==> src/rtl/game_sequencer.sv <==
`default_nettype none
// ============================================================================
// Module   : game_sequencer
// Brief    : Game-flow controller for the Space Invaders LCD datapath. It
//            sequences the start, play, wave-pause and game-over phases, and
//            keeps the score and the high score.
//            Optional feature macro: GAME_PAUSE_EN (pause/resume on start press).
// Revision : 1.0 - initial release
// ============================================================================
module game_sequencer #(
    parameter int WAVE_FRAMES = 60,
    parameter int OVER_FRAMES = 120,
    parameter int SCORE_MAX   = 9999
) (
    input  logic        clk,
    input  logic        rst,
    input  logic        frame_tick,
    input  logic        btn_start,
    input  logic [1:0]  plus_score,
    input  logic [2:0]  finished,
    output logic        enable_game,
    output logic        freeze,
    output logic        show_game_start,
    output logic        show_game_over,
    output logic [13:0] score,
    output logic [13:0] high_score,
    output logic [2:0]  game_state
);

    localparam logic [2:0] S_IDLE    = 3'd0;
    localparam logic [2:0] S_PLAY    = 3'd1;
    localparam logic [2:0] S_WAVE    = 3'd2;
    localparam logic [2:0] S_RESPAWN = 3'd3;
    localparam logic [2:0] S_OVER    = 3'd4;
`ifdef GAME_PAUSE_EN
    localparam logic [2:0] S_PAUSED  = 3'd5;
`endif

    localparam logic [7:0]  c_WAVE_TGT  = 8'(WAVE_FRAMES);
    localparam logic [7:0]  c_OVER_TGT  = 8'(OVER_FRAMES);
    localparam logic [14:0] c_SCORE_MAX = 15'(SCORE_MAX);

    logic [2:0]  r_state;
    logic [2:0]  w_state_next;
    logic        r_btn_d;
    logic        r_entry;
    logic [7:0]  r_frame_cnt;
    logic [7:0]  w_target;
    logic [8:0]  w_cnt_inc;
    logic        w_press;
    logic        w_wave_done;
    logic        w_over_done;
    logic [14:0] w_sum;
    logic [13:0] w_score_sat;
    logic        w_en_next;
    logic        w_fr_next;
    logic        w_ss_next;
    logic        w_so_next;
    logic        r_enable;
    logic        r_freeze;
    logic        r_show_start;
    logic        r_show_over;
    logic [13:0] r_score;
    logic [13:0] r_high_score;

    // Bit 2 of finished carries no meaning for this controller.
    logic w_unused_fin;
    assign w_unused_fin = finished[2];

    assign w_press = btn_start & ~r_btn_d;

    always_comb begin
        w_target = 8'd0;
        case (r_state)
            S_WAVE:  w_target = c_WAVE_TGT;
            S_OVER:  w_target = c_OVER_TGT;
            default: w_target = 8'd0;
        endcase
    end

    assign w_cnt_inc = {1'b0, r_frame_cnt} + 9'd1;

    // Wave exit counts the tick of the current cycle so the state moves one
    // clock after the final tick; game-over only trusts ticks already counted.
    assign w_wave_done = (r_frame_cnt >= c_WAVE_TGT) ||
                         (frame_tick && (w_cnt_inc >= {1'b0, c_WAVE_TGT}));
    assign w_over_done = (r_frame_cnt >= c_OVER_TGT);

    assign w_sum       = {1'b0, r_score} + {13'd0, plus_score};
    assign w_score_sat = (w_sum > c_SCORE_MAX) ? c_SCORE_MAX[13:0] : w_sum[13:0];

    // State register
    always_ff @(posedge clk or posedge rst) begin
        if (rst) begin
            r_state <= S_IDLE;
            r_entry <= 1'b0;
        end else begin
            r_state <= w_state_next;
            r_entry <= (w_state_next != r_state);
        end
    end

    // Next-state logic
    always_comb begin
        w_state_next = r_state;
        case (r_state)
            S_IDLE: begin
                if (w_press) w_state_next = S_RESPAWN;
            end
            S_RESPAWN: begin
                w_state_next = S_PLAY;
            end
            S_PLAY: begin
                if (finished[1])      w_state_next = S_OVER;
                else if (finished[0]) w_state_next = S_WAVE;
`ifdef GAME_PAUSE_EN
                else if (w_press)     w_state_next = S_PAUSED;
`endif
            end
            S_WAVE: begin
                if (w_wave_done) w_state_next = S_RESPAWN;
            end
            S_OVER: begin
                if (w_press && w_over_done) w_state_next = S_IDLE;
            end
`ifdef GAME_PAUSE_EN
            S_PAUSED: begin
                if (w_press) w_state_next = S_PLAY;
            end
`endif
            default: begin
                w_state_next = S_IDLE;
            end
        endcase
    end

    // Output decode from the next state so the registered flags track game_state
    always_comb begin
        w_en_next = 1'b0;
        w_fr_next = 1'b1;
        w_ss_next = 1'b0;
        w_so_next = 1'b0;
        case (w_state_next)
            S_IDLE: begin
                w_ss_next = 1'b1;
            end
            S_RESPAWN: begin
                w_en_next = 1'b0;
            end
            S_PLAY: begin
                w_en_next = 1'b1;
                w_fr_next = 1'b0;
            end
            S_WAVE: begin
                w_en_next = 1'b1;
            end
            S_OVER: begin
                w_en_next = 1'b1;
                w_so_next = 1'b1;
            end
`ifdef GAME_PAUSE_EN
            S_PAUSED: begin
                w_en_next = 1'b1;
            end
`endif
            default: begin
                w_ss_next = 1'b1;
            end
        endcase
    end

    always_ff @(posedge clk or posedge rst) begin
        if (rst) begin
            r_enable     <= 1'b0;
            r_freeze     <= 1'b1;
            r_show_start <= 1'b1;
            r_show_over  <= 1'b0;
        end else begin
            r_enable     <= w_en_next;
            r_freeze     <= w_fr_next;
            r_show_start <= w_ss_next;
            r_show_over  <= w_so_next;
        end
    end

    always_ff @(posedge clk or posedge rst) begin
        if (rst) begin
            r_btn_d     <= 1'b0;
            r_frame_cnt <= 8'd0;
        end else begin
            r_btn_d <= btn_start;
            if (w_state_next != r_state) begin
                r_frame_cnt <= 8'd0;
            end else if (frame_tick && (r_frame_cnt < w_target)) begin
                r_frame_cnt <= r_frame_cnt + 8'd1;
            end
        end
    end

    always_ff @(posedge clk or posedge rst) begin
        if (rst) begin
            r_score      <= 14'd0;
            r_high_score <= 14'd0;
        end else begin
            if ((r_state == S_IDLE) && w_press) begin
                r_score <= 14'd0;
            end else if (r_state == S_PLAY) begin
                r_score <= w_score_sat;
            end
            // Latch the best score once, on the first cycle of game-over
            if ((r_state == S_OVER) && r_entry && (r_score > r_high_score)) begin
                r_high_score <= r_score;
            end
        end
    end

    assign enable_game     = r_enable;
    assign freeze          = r_freeze;
    assign show_game_start = r_show_start;
    assign show_game_over  = r_show_over;
    assign score           = r_score;
    assign high_score      = r_high_score;
    assign game_state      = r_state;

endmodule
`default_nettype wire

==> config.mk <==
export PLATFORM = asap7
export DESIGN_NAME = game_sequencer
export DESIGN_NICKNAME = d
export VERILOG_FILES = /design/src/rtl/game_sequencer.sv
export SDC_FILE = /design/constraint.sdc
export NUM_CORES = 1
export LEC_CHECK = 0
export BUFFER_PORTS_ARGS = -buffer_cell BUFx2_ASAP7_75t_R
export CAP_MARGIN = 20
export CORE_MARGIN = 1.2
export CORE_UTILIZATION = 62
export CORNER = TC
export CTS_CLUSTER_DIAMETER = 25
export DETAILED_ROUTE_END_ITERATION = 10
export PLACE_DENSITY = 0.88
export SLEW_MARGIN = 20
export SYNTH_ARGS = -nofsm -noshare
export SYNTH_HDL_FRONTEND = slang
export SYNTH_SLANG_ARGS = --single-unit
export TNS_END_PERCENT = 50
==> constraint.sdc <==
# times in ps, capacitances in fF
create_clock -name clk -period 750 [get_ports clk]
set_input_delay 37.5 -clock clk [delete_from_list [all_inputs] [get_ports clk]]
set_output_delay 37.5 -clock clk [all_outputs]
set_load 2 [all_outputs]
Word level (Yosys, flattened, before mapping). Cells that the tools add are included. Widths: inputs -> output; s select.

Bits of input ports: 9. Register bits after elaboration: 45. Logic and storage cells: 58.

Mux-type cells: 16. Equal/unequal tests: 9. Bitwise gates (word level): 2. Add/sub/neg operators: 3. Reductions and logical operators: 12. $lt $le $gt $ge: 6.

Operators with widths (count): $mux 14 (3); $mux 8 (2); $add 14x2->15 (1); $gt 15x14->1 const B (1); $mux 3 (5); $pmux 3 s5 (1); $gt 14x14->1 (1); $pmux 7 s2 (1); $eq 3x2->1 const B (4); $add 8x1->9 const B (1); $ge 9x6->1 const B (1); $add 8x1->8 const B (1); $ge 8x6->1 const B (1); $ge 8x7->1 const B (1); $lt 8x8->1 (1); $eq 3x1->1 const B (2); $eq 3x3->1 const B (2); $logic_and 1x1->1 (6); $mux 1 (4); $reduce_bool 2->1 (2); $reduce_or 4->1 (1); $logic_not 3->1 (1); $ne 3x3->1 (1); $reduce_or 3->1 (1); 3 further kinds (3).

Longest topological paths before layout. Gate-level depths: netlist of the first run.

Depth in word-level cells: 9. Depth in mapped cells: 11. Depth with buffers taken out: 10.

Least setup slack after synthesis of the first run. Ideal clock, no wire load.

Kind: register to register. From: register r_score[0] (netlist: score[0]). To: register r_score[8] (netlist: score[8]). Slack: 374.5 ps. Required time: 730.1 ps. Stages on the path, launching flop included: 11. Buffers on the path: 0. Arrival: 355.6 ps. Setup time: 19.9 ps. Clock period less this slack: 375.5 ps. Cells stage by stage: DFFASRHQNx1 INVx1 NAND2x1 FAx1 INVx1 OR5x1 OA211x2 AOI21x1 NOR2x1 NAND2x1 OA211x2.

Longest elaborated chain between the ends: 5.

Ends and longest elaborated chain: start: declaration (RTL line 63) `logic [13:0] r_score;`; start signal: assignment (RTL line 208) `r_score <= w_score_sat;`; $add 14x2->15 (*) (RTL line 89) `assign w_sum = {1'b0, r_score} + {13'd0, plus_score};`; $gt 15x14->1 (RTL line 90) `assign w_score_sat = (w_sum > c_SCORE_MAX) ? c_SCORE_MAX[13:0] : w_sum[13:0];`; $mux 14 (*) (RTL line 90); $mux 14 (*) (RTL line 207) `end else if (r_state == S_PLAY) begin`; $mux 14 (*) (RTL line 205) `if ((r_state == S_IDLE) && w_press) begin`.

Mark *: on every way between the ends. The rest lies on a longest branch, timed or not. The select of a mux whose other input is x is not followed. A chain may end at the register's enable or synchronous reset.

Worst setup path after layout of the first run. Same ends and word-level chain as after synthesis.

==> results of run 1 <==
where the power goes:
group          total, mW  switching [mW]  internal, mW
sequential         0.104          0.0211        0.0826
clock             0.0366          0.0209        0.0157
combinational      0.144          0.0750        0.0688
total              0.284           0.117         0.167
how the worst min path moves through the flow:
stage / from / endpoint / slack (ps) / depth (start not counted)
3_3_place_gp: btn_start / r_btn_d$_DFF_PP0_ / 45 / 1
5_1_grt: finished[1] / show_game_over$_DFF_PP0_ / 9 / 2
6_report: finished[1] / show_game_over$_DFF_PP0_ / 12 / 2
4_1_cts: finished[1] / show_game_over$_DFF_PP0_ / 12 / 2
3_5_place_dp: btn_start / r_btn_d$_DFF_PP0_ / 45 / 1
2_1_floorplan: btn_start / r_btn_d$_DFF_PP0_ / 27 / 0
per-stage QoR:
| stage | total power [mW] | hold WS, ps |
|---|---|---|
| 2_1_floorplan | 0.220 | 27.1 |
| 3_3_place_gp | 0.246 | 44.8 |
| 3_5_place_dp | 0.249 | 45.2 |
| 4_1_cts | 0.284 | 11.6 |
| 5_1_grt | 0.295 | 8.72 |
| 6_report | 0.284 | 12.4 |
state kept, by name, indices dropped and copies added (netlist names):
name,count
show_game_start,1
freeze,1
game_state,2
r_btn_d,1
r_entry,1
r_frame_cnt,8
enable_game,1
show_game_over,1
high_score,14
score,14
placed cells by master, fill, tap and decap left out, drive strengths merged, types with 5 or more instances in the layout:
| master | instances |
|---|---|
| XOR2 | 7 |
| OA21 | 34 |
| AND4 | 5 |
| OR3 | 31 |
| BUF | 51 |
| AND2 | 10 |
| OA211 | 10 |
| TIEHI | 44 |
| INV | 49 |
| NAND2 | 9 |
| AO22 | 5 |
| AO21 | 14 |
| DFFASRHQN | 44 |
| NOR2 | 14 |
| AND3 | 14 |
routing by layer:
layer  vias to the layer above  global-route usage, %
M7                           -                      0
M6                           0                      0
M5                           0                   2.44
M4                          33                   2.06
M3                         210                   19.2
M2                        1635                   18.8
M1                        1120                      -
worst register-to-register path: stages, from the launching register on:
cell	delay, ps
DFFASRHQNx1	69
INVx1	27
NAND2x1	19
FAx1	41
INVx1	25
OR5x1	57
OA211x2	37
AOI21x1	52
NOR2x1	50
NAND2x1	25
OA211x2	29
cell type report:
cell class | count | area (sq um)
Multi-Input combinational cell | 186 | 19.6
Clock buffer | 7 | 0.714
Timing Repair Buffer | 44 | 3.21
Inverter | 49 | 2.20
Fill cell | 342 | 16.2
Tap cell | 58 | 1.69
Sequential cell | 44 | 16.7
Tie cell | 44 | 1.92
logic make-up after synthesis:
| family | count (synthesis) | share of synthesized area, % |
|---|---|---|
| AOI/OAI and AO/OA | 79 | 22.2 |
| xor gates and xnor gates | 11 | 4.42 |
| adders and majority gates | 1 | 0.512 |
| buffers and inverters | 65 | 9.10 |
| DFF | 44 | 41.8 |
| other | 1 | 0.110 |
| and+or+nand+nor | 95 | 21.9 |
==> impl_metrics.yaml, run 1 <==
status:
  status: "completed"
synth:
  syn_inst: 296
  synthDominantCellAreaShare_pct: 41.8
  synthTopCellsByCount: "46 x INVx1, 44 x DFFASRHQNx1, 34 x OA21x2"
  yosys-top-cells-area: "DFFASRHQNx1 42%, OA21x2 8.7%, OR3x1 6.8%, INVx1 5.0%, AO21x1 3.1%"
  yosysSeqAreaShare_pct: 41.8
  synth_top_cell_by_area: "DFFASRHQNx1"
  synth.distinct_cells: 36
  ys_ff_latch: 44
  ys_warn_count: 1
  yosysMostFrequentCell: "INVx1"
  synth_flop_cell: "DFFASRHQNx1"
  avgSynthCellArea_sq_um: 0.135
  syn-cell-area_sq_um: 39.9
  ys_async_sr_fraction_pct: 100
placed_design:
  place_area_sq_um: 45.1
  place.gp.congestion: 0.575
  hpwl_um: 573
  port_buffers: 42
  post-place-cells: 423
  preCtsSetupSlack_ps: 317
setup_path:
  crit_required_ps: 788
  path_buf_inv: 2
  crit_path_end_kind: "flip-flop"
  worst-setup-path-type: "flip-flop to flip-flop"
  r2r_cells: 10
  crit_slowest_cell: "DFFASRHQNx1"
  r2r-start: "score[0]$_DFFE_PP0P_"
  start_kind: "flip-flop"
  crit_fanout: 15
  crit_arrival_ps: 484
  rrSetupSlack_ps: 303
  critPathMaxStageDelay_ps: 69
  endpoint: "score[8]$_DFFE_PP0P_"
  reg2reg_to: "score[8]$_DFFE_PP0P_"
  crit_chain: "INVx1 -> NAND2x1 -> FAx1 -> INVx1 -> OR5x1 -> OA211x2 -> AOI21x1 -> NOR2x1 -> NAND2x1 -> OA211x2"
  critical_path_depth: 10
  crit_start: "score[0]$_DFFE_PP0P_"
  path_delay_family: "simple AND/OR/NAND/NOR gates"
floorplan:
  io_pins: 44
  std_cell_rows: 29
  fp.dieH_um: 10.4
  core_sq_um: 62.2
  dieArea_sq_um: 109
  initial_utilization_pct: 64.2
  die_w_um: 10.4
clocking:
  clockBufferDepth: 2
  cts.clk_slew.worst_paths_ps: 36
  ctsResizeCount: 0
  clkSinkCount: 44
  h-tree-depth: 2
  cts_buffers: 5
  postCtsSetupRepairBufs: 0
  cts_root_buf: "BUFx2"
  hold_buffers: 2
  tritoncts: "built"
  clk_latency_ps: 54
layout:
  area_growth_pct: 15.2
  finalNonFillerCells: 432
  drive_gt1_share_pct: 33.7
  n_antenna_cell: 0
  final_nets: 384
  fin_area_sq_um: 46.0
  fin_util_pct: 74.0
sta:
  period_minus_slack_ps: 447
  fin_crit_sh_pct: 59.6
  setup_ws_ps: 303
  finalSetupViolCount: 0
  hold_viol_final: 0
  clock_skew_ps: 5.13
  tightest_slew_ps: 196
  tns_ps: 0
  relSlewSlack_pct: 38.7
  rsz0062_at_grt: "false"
  fmax_mhz: 2240
  finalMaxSlewViolations: 0
route:
  wl_m4_um: 70
  wl_m3_um: 407
  drc: 0
  ant_nets: 0
  via_count: 2998
  routed_via_density: 6.94
  wirelength_um: 766
  wire_per_inst_um: 1.77
  routed.top_layer: "M5"
  drt_iter0_drc: 62
  m2Wirelength_um: 260
  firstDrtPassIters: 4
job:
  maxCapViolations: 0
worst_hold_path:
  hold_path_class: "input port to flip-flop"
global_route:
  grt_max_degree: 45
  track_usage_pct: 8.79
  grt_pass1_wl_mm: 1.28
  overflow: 0
  grt_pass1_vias: 2851
pwr:
  irDropWorstVdd_mv: 1.77
  p_per_area_mw_per_mm2: 6180
  leakagePower_nw: 33.2
(Power assumes the default switching activity.)
==> inputs of run 2 (changes only) <==
--- a/config.mk
+++ b/config.mk
@@ -5,14 +5,15 @@
 export SDC_FILE = /design/constraint.sdc
 export NUM_CORES = 1
 export LEC_CHECK = 0
+export ABC_AREA = 1
 export BUFFER_PORTS_ARGS = -buffer_cell BUFx2_ASAP7_75t_R
 export CAP_MARGIN = 20
 export CORE_MARGIN = 1.2
-export CORE_UTILIZATION = 62
+export CORE_UTILIZATION = 53
 export CORNER = TC
 export CTS_CLUSTER_DIAMETER = 25
 export DETAILED_ROUTE_END_ITERATION = 10
-export PLACE_DENSITY = 0.88
+export PLACE_DENSITY = 0.79
 export SLEW_MARGIN = 20
 export SYNTH_ARGS = -nofsm -noshare
 export SYNTH_HDL_FRONTEND = slang
==> constraint.sdc (replaced) <==
# times in ps, capacitances in fF
create_clock -name clk -period 391 [get_ports clk]
set_input_delay 19.55 -clock clk [delete_from_list [all_inputs] [get_ports clk]]
set_output_delay 19.55 -clock clk [all_outputs]
set_load 2 [all_outputs]
==> impl_metrics.yaml, run 2 <==
route:
  drc: 0
  wirelength_um: 815
  firstDrtPassIters: 2
  ant_nets: 0
  via_count: 3237
  routed_via_density: 6.14
  wire_per_inst_um: 1.55
  drt_iter0_drc: 46
layout:
  layout_common_cells: "53 x INVx1, 53 x BUFx2, 44 x DFFASRHQNx1, 44 x TIEHIx1, 40 x NAND2x1"
  fin_area_sq_um: 55.1
  nFillCells: 485
  n_antenna_cell: 0
  fin_util_pct: 64.2
  area_growth_pct: 16.8
  final_nets: 470
  seqCellArea_sq_um: 16.7
  multi_input_area_sq_um: 25.9
  drive_gt1_share_pct: 26.8
setup_path:
  crit_path_end_kind: "flip-flop"
  worst-setup-path-type: "flip-flop to flip-flop"
  crit_start: "score[0]$_DFFE_PP0P_"
  crit_fanout: 6
  crit_arrival_ps: 414
  crit_required_ps: 426
  r2r-start: "score[0]$_DFFE_PP0P_"
  start_kind: "flip-flop"
pwr:
  leakagePower_nw: 42.2
  irDropWorstVdd_mv: 9.16
  fin_total_pwr_uw: 892
  p_per_area_mw_per_mm2: 16200
clocking:
  cts_buffers: 5
  h-tree-depth: 2
  cts.clk_slew.worst_paths_ps: 38
  tritoncts: "built"
  clkSinkCount: 44
  cts_root_buf: "BUFx2"
  clockBufferDepth: 2
  clk_latency_ps: 55
sta:
  finalSetupViolCount: 0
  tightest_slew_ps: 107
  tns_ps: 0
  fin_crit_sh_pct: 96.9
  finalMaxSlewViolations: 0
  hold_viol_final: 0
  relSlewSlack_pct: 66.7
  period_minus_slack_ps: 379
  rsz0062_at_grt: "true"
  clock_skew_ps: 5.43
  fmax_mhz: 2640
floorplan:
  io_pins: 44
  fp.dieH_um: 11.8
  initial_utilization_pct: 55.0
  std_cell_rows: 34
  dieArea_sq_um: 140
  core_sq_um: 85.8
  die_w_um: 11.8
placed_design:
  hpwl_um: 645
  place.gp.congestion: 0.566
  place_area_sq_um: 53.6
  port_buffers: 42
synth:
  syn_inst: 362
  synthDominantCellAreaShare_pct: 35.4
  yosysSeqAreaShare_pct: 35.4
  synthTopCellsByCount: "55 x INVx1, 44 x DFFASRHQNx1, 40 x NAND2x1"
  avgSynthCellArea_sq_um: 0.130
  synth.distinct_cells: 31
  yosys-top-cells-area: "DFFASRHQNx1 35%, OAI21x1 8.9%, NAND2x1 7.4%, NOR2x1 6.3%, NAND3x1 5.4%"
  yosysMostFrequentCell: "INVx1"
  syn-cell-area_sq_um: 47.2
  ys_ff_latch: 44
  ys_async_sr_fraction_pct: 100
  ys_warn_count: 1
  synth_top_cell_by_area: "DFFASRHQNx1"
  synth_flop_cell: "DFFASRHQNx1"
global_route:
  track_usage_pct: 7.56
  grt_pass1_vias: 3170
  grt_max_degree: 25
  overflow: 0
  grt_pass1_wl_mm: 1.40
worst_hold_path:
  hold_start: "finished[0]"
  hold_path_class: "input port to flip-flop"
job:
  maxCapViolations: 0
status:
  status: "completed"
## run 2: cell count changes after synthesis, moves of 7 or more
cell / previous run / this run
OA211x2: 10 / 0
OR3x1: 31 / 22
NAND3x1: 1 / 16
OA21x2: 34 / 5
NAND2x1: 9 / 40
AOI21x1: 1 / 11
NOR2x1: 14 / 34
OAI21x1: 3 / 36
INVx1: 46 / 55
XOR2x2: 7 / 14
## run 2: path summary, 6_finish.rpt
path / end / slack [ps] / cells after the start
max in group asynchronous: high_score[7]$_DFFE_PP0P_ / 285 / 5
min in group asynchronous: r_frame_cnt[3]$_DFFE_PP0P_ / 13 / 4
worst min register to register: high_score[8]$_DFFE_PP0P_ / 57 / 1
worst min-delay path: game_state[1]$_DFF_PP0_ / 3 / 4
worst max register to register: score[12]$_DFFE_PP0P_ / 12 / 12
worst max-delay path: score[12]$_DFFE_PP0P_ / 12 / 12
## run 2: cell type report
class	instances	area share, %
Clock buffer	5	0.662
Clock inverter	1	0.132
Tap cell	68	3.60
Inverter	66	5.67
Sequential cell	44	30.3
Timing Repair Buffer	63	9.05
Multi-Input combinational cell	236	47.1
Tie cell	44	3.49
## run 2: cell families after synthesis
kind of cell / synth area share, %
xor gates and xnor gates: 6.80
and+or+nand+nor: 32.2
DFF: 35.4
adders and majority gates: 1.27
other: 0.0928
AOI/OAI and AO/OA: 14.7
buffers and inverters: 9.52
## run 2: critical path: stages (launching register included)
cell	delay (ps)
DFFASRHQNx1	71
INVx2	12
NAND2x1	15
FAx1	40
NAND3x2	48
NOR2x1	30
XOR2x2	40
NOR2x1	13
NAND2x1	13
NOR2x1	13
NOR2x1	13
OAI21x1	28
OAI21x1	20
## run 2: what timing repair did
item                                    in CTS  in global routing
hold endpoints to repair                    25                  0
setup buffers                                2                  4
hold buffers                                 6                  0
resized for setup                            0                  1
cloned                                       0                  0
pin swaps                                    3                  5
endpoints found under the setup margin       7                 11
## run 2: metrics by stage
step / setup slack [ps] / hold slack (ps) / cells
4_1_cts: 5.74 / 2.25 / 523
5_1_grt: -3.62 / 2.40 / 527
2_1_floorplan: 2.28 / 9.17 / 405
6_report: 11.9 / 3.38 / 527
3_5_place_dp: -0.332 / 26.0 / 509
3_3_place_gp: 4.86 / 26.0 / 509
## run 2: where the power goes
group,leakage (nW),internal (mW),switching (mW)
clock network,0.418,0.0143,0.0413
logic,35.1,0.254,0.369
registers,6.66,0.158,0.0556
## run 2: routing by layer
layer	GRT usage (%)	wire (um)	vias to the layer above
M1	-	-	1282
M2	16.0	282	1772
M3	16.7	435	156
M4	1.97	70	27
M5	1.88	26	0
M6	0	0	0
M7	0	0	-
==> inputs of run 3 (changes only) <==
--- a/config.mk
+++ b/config.mk
@@ -5,11 +5,11 @@
 export SDC_FILE = /design/constraint.sdc
 export NUM_CORES = 1
 export LEC_CHECK = 0
-export ABC_AREA = 1
+export ABC_AREA = 0
 export BUFFER_PORTS_ARGS = -buffer_cell BUFx2_ASAP7_75t_R
 export CAP_MARGIN = 20
 export CORE_MARGIN = 1.2
-export CORE_UTILIZATION = 53
+export CORE_UTILIZATION = 52
 export CORNER = TC
 export CTS_CLUSTER_DIAMETER = 25
 export DETAILED_ROUTE_END_ITERATION = 10
==> impl_metrics.yaml, run 3 (synthesis gave the netlist of run 1 again) <==
layout:
  area_growth_pct: 19.3
  layout_commonest_cell: "BUFx2"
  finalNonFillerCells: 455
  nFillCells: 409
  fin_area_sq_um: 47.6
  layout_common_cells: "54 x BUFx2, 45 x INVx1, 44 x DFFASRHQNx1, 44 x TIEHIx1, 34 x OA21x2"
  fin_util_pct: 65.4
  final_nets: 403
  n_antenna_cell: 0
  drive_gt1_share_pct: 36.9
route:
  wire_per_inst_um: 1.75
  drt_iter0_drc: 125
  wirelength_um: 797
  routed_via_density: 6.81
  firstDrtPassIters: 5
  via_count: 3097
  drc: 0
  ant_nets: 0
sta:
  finalSetupViolCount: 0
  hold_ws_ps: 10.4
  rsz0062_at_grt: "false"
  clock_skew_ps: 6.24
  fmax_mhz: 2640
  fin_crit_sh_pct: 97.0
  tightest_slew_ps: 113
  relSlewSlack_pct: 64.6
  tns_ps: 0
  setup_ws_ps: 11.8
  hold_viol_final: 0
  finalMaxSlewViolations: 0
  period_minus_slack_ps: 379
pwr:
  leakagePower_nw: 35.9
  p_per_area_mw_per_mm2: 11700
  fin_total_pwr_uw: 555
  irDropWorstVdd_mv: 2.88
clocking:
  clockBufferDepth: 2
  cts_root_buf: "BUFx2"
  cts_buffers: 5
  ctsResizeCount: 0
  tritoncts: "built"
  clk_latency_ps: 55
  clkSinkCount: 44
  h-tree-depth: 2
  cts.clk_slew.worst_paths_ps: 36
placed_design:
  preCtsSetupSlack_ps: 0.0628
  hpwl_um: 595
  place.gp.congestion: 0.580
  post-place-cells: 439
  place_area_sq_um: 46.3
  port_buffers: 42
global_route:
  top_usage_layer: "M2"
  use_m2_pct: 18.0
  grt_max_degree: 26
  overflow: 0
  m4_usage_pct: 2.23
  grt_pass1_vias: 2877
  use_m3_pct: 17.0
  track_usage_pct: 8.04
  grt_pass1_wl_mm: 1.33
setup_path:
  critPathMaxStageDelay_ps: 67
  path_delay_family: "compound AO/OA/AOI/OAI gates"
  worst-setup-path-type: "flip-flop to flip-flop"
  crit_slowest_cell: "DFFASRHQNx1"
  cpMostUsedCell: "BUFx3"
  crit_required_ps: 443
  crit_fanout: 8
  start_kind: "flip-flop"
  crit_chain: "INVx1 -> NAND2x1 -> FAx1 -> BUFx3 -> AND5x1 -> AO211x2 -> AOI21x1 -> BUFx3 -> OR3x1 -> OA21x2 -> OA211x2"
  path_buf_inv: 3
  crit_path_end_kind: "flip-flop"
  crit_arrival_ps: 431
floorplan:
  dieArea_sq_um: 125
  std_cell_rows: 31
  core_sq_um: 72.8
  io_pins: 44
  fp.dieH_um: 11.2
  die_w_um: 11.2
  initial_utilization_pct: 54.8
worst_hold_path:
  hold_path_class: "input port to flip-flop"
status:
  status: "completed"
job:
  maxCapViolations: 0
## run 3: cell types whose count changed in the layout (fill, tap and decap cells not counted), sizes merged, moves of 7 or more
cell	previous run	this run
OAI21	36	3
NAND2	41	9
OA21	5	34
NOR2	36	14
INV	67	49
NAND3	17	1
AOI21	11	1
OA211	0	10
OR3	22	31
XOR2	14	7
## run 3: per-layer routing
| metal | vias to the layer above | routed length, um |
|---|---|---|
| M1 | 1158 | - |
| M2 | 1712 | 292 |
| M3 | 200 | 412 |
| M4 | 27 | 72 |
| M5 | 0 | 19 |
| M6 | 0 | 0 |
| M7 | - | 0 |
## run 3: area by class of cell
type | instances | area (sq um) | share of cell area (%)
Clock buffer | 7 | 0.642 | 1.35
Tap cell | 62 | 1.81 | 3.80
Multi-Input combinational cell | 186 | 19.6 | 41.1
Timing Repair Buffer | 63 | 4.81 | 10.1
Inverter | 49 | 2.20 | 4.62
Sequential cell | 44 | 16.7 | 35.0
Tie cell | 44 | 1.92 | 4.04
## run 3: final timing paths
check / start / end / slack [ps] / cells past startpoint
setup / recovery: score[0]$_DFFE_PP0P_ / score[10]$_DFFE_PP0P_ / 12 / 11
hold / removal: finished[1] / show_game_over$_DFF_PP0_ / 10 / 3
setup reg to reg: score[0]$_DFFE_PP0P_ / score[10]$_DFFE_PP0P_ / 12 / 11
hold reg to reg: r_frame_cnt[7]$_DFFE_PP0P_ / r_frame_cnt[7]$_DFFE_PP0P_ / 65 / 1
max in group asynchronous: rst / score[4]$_DFFE_PP0P_ / 283 / 5
min in group asynchronous: rst / r_frame_cnt[4]$_DFFE_PP0P_ / 17 / 4
## run 3: power breakdown
| group | leakage (nW) | internal, mW | total, mW | switching, mW |
|---|---|---|---|---|
| Clock | 0.716 | 0.0263 | 0.0671 | 0.0408 |
| Sequential | 6.91 | 0.158 | 0.196 | 0.0376 |
| Combinational | 28.3 | 0.143 | 0.292 | 0.149 |
## run 3: repair_timing
item / CTS / global route
pin swaps: 1 / 2
hold buffers: 6 / 0
endpoints found under the hold margin: 26 / 0
setup endpoints to repair: 1 / 3
setup buffers: 1 / 2
## run 3: worst register-to-register path: stages, from the launching register on
cell	delay, ps
DFFASRHQNx1	67
INVx1	18
NAND2x1	16
FAx1	32
BUFx3	29
AND5x1	50
AO211x2	33
AOI21x1	17
BUFx3	32
OR3x1	32
OA21x2	18
OA211x2	35
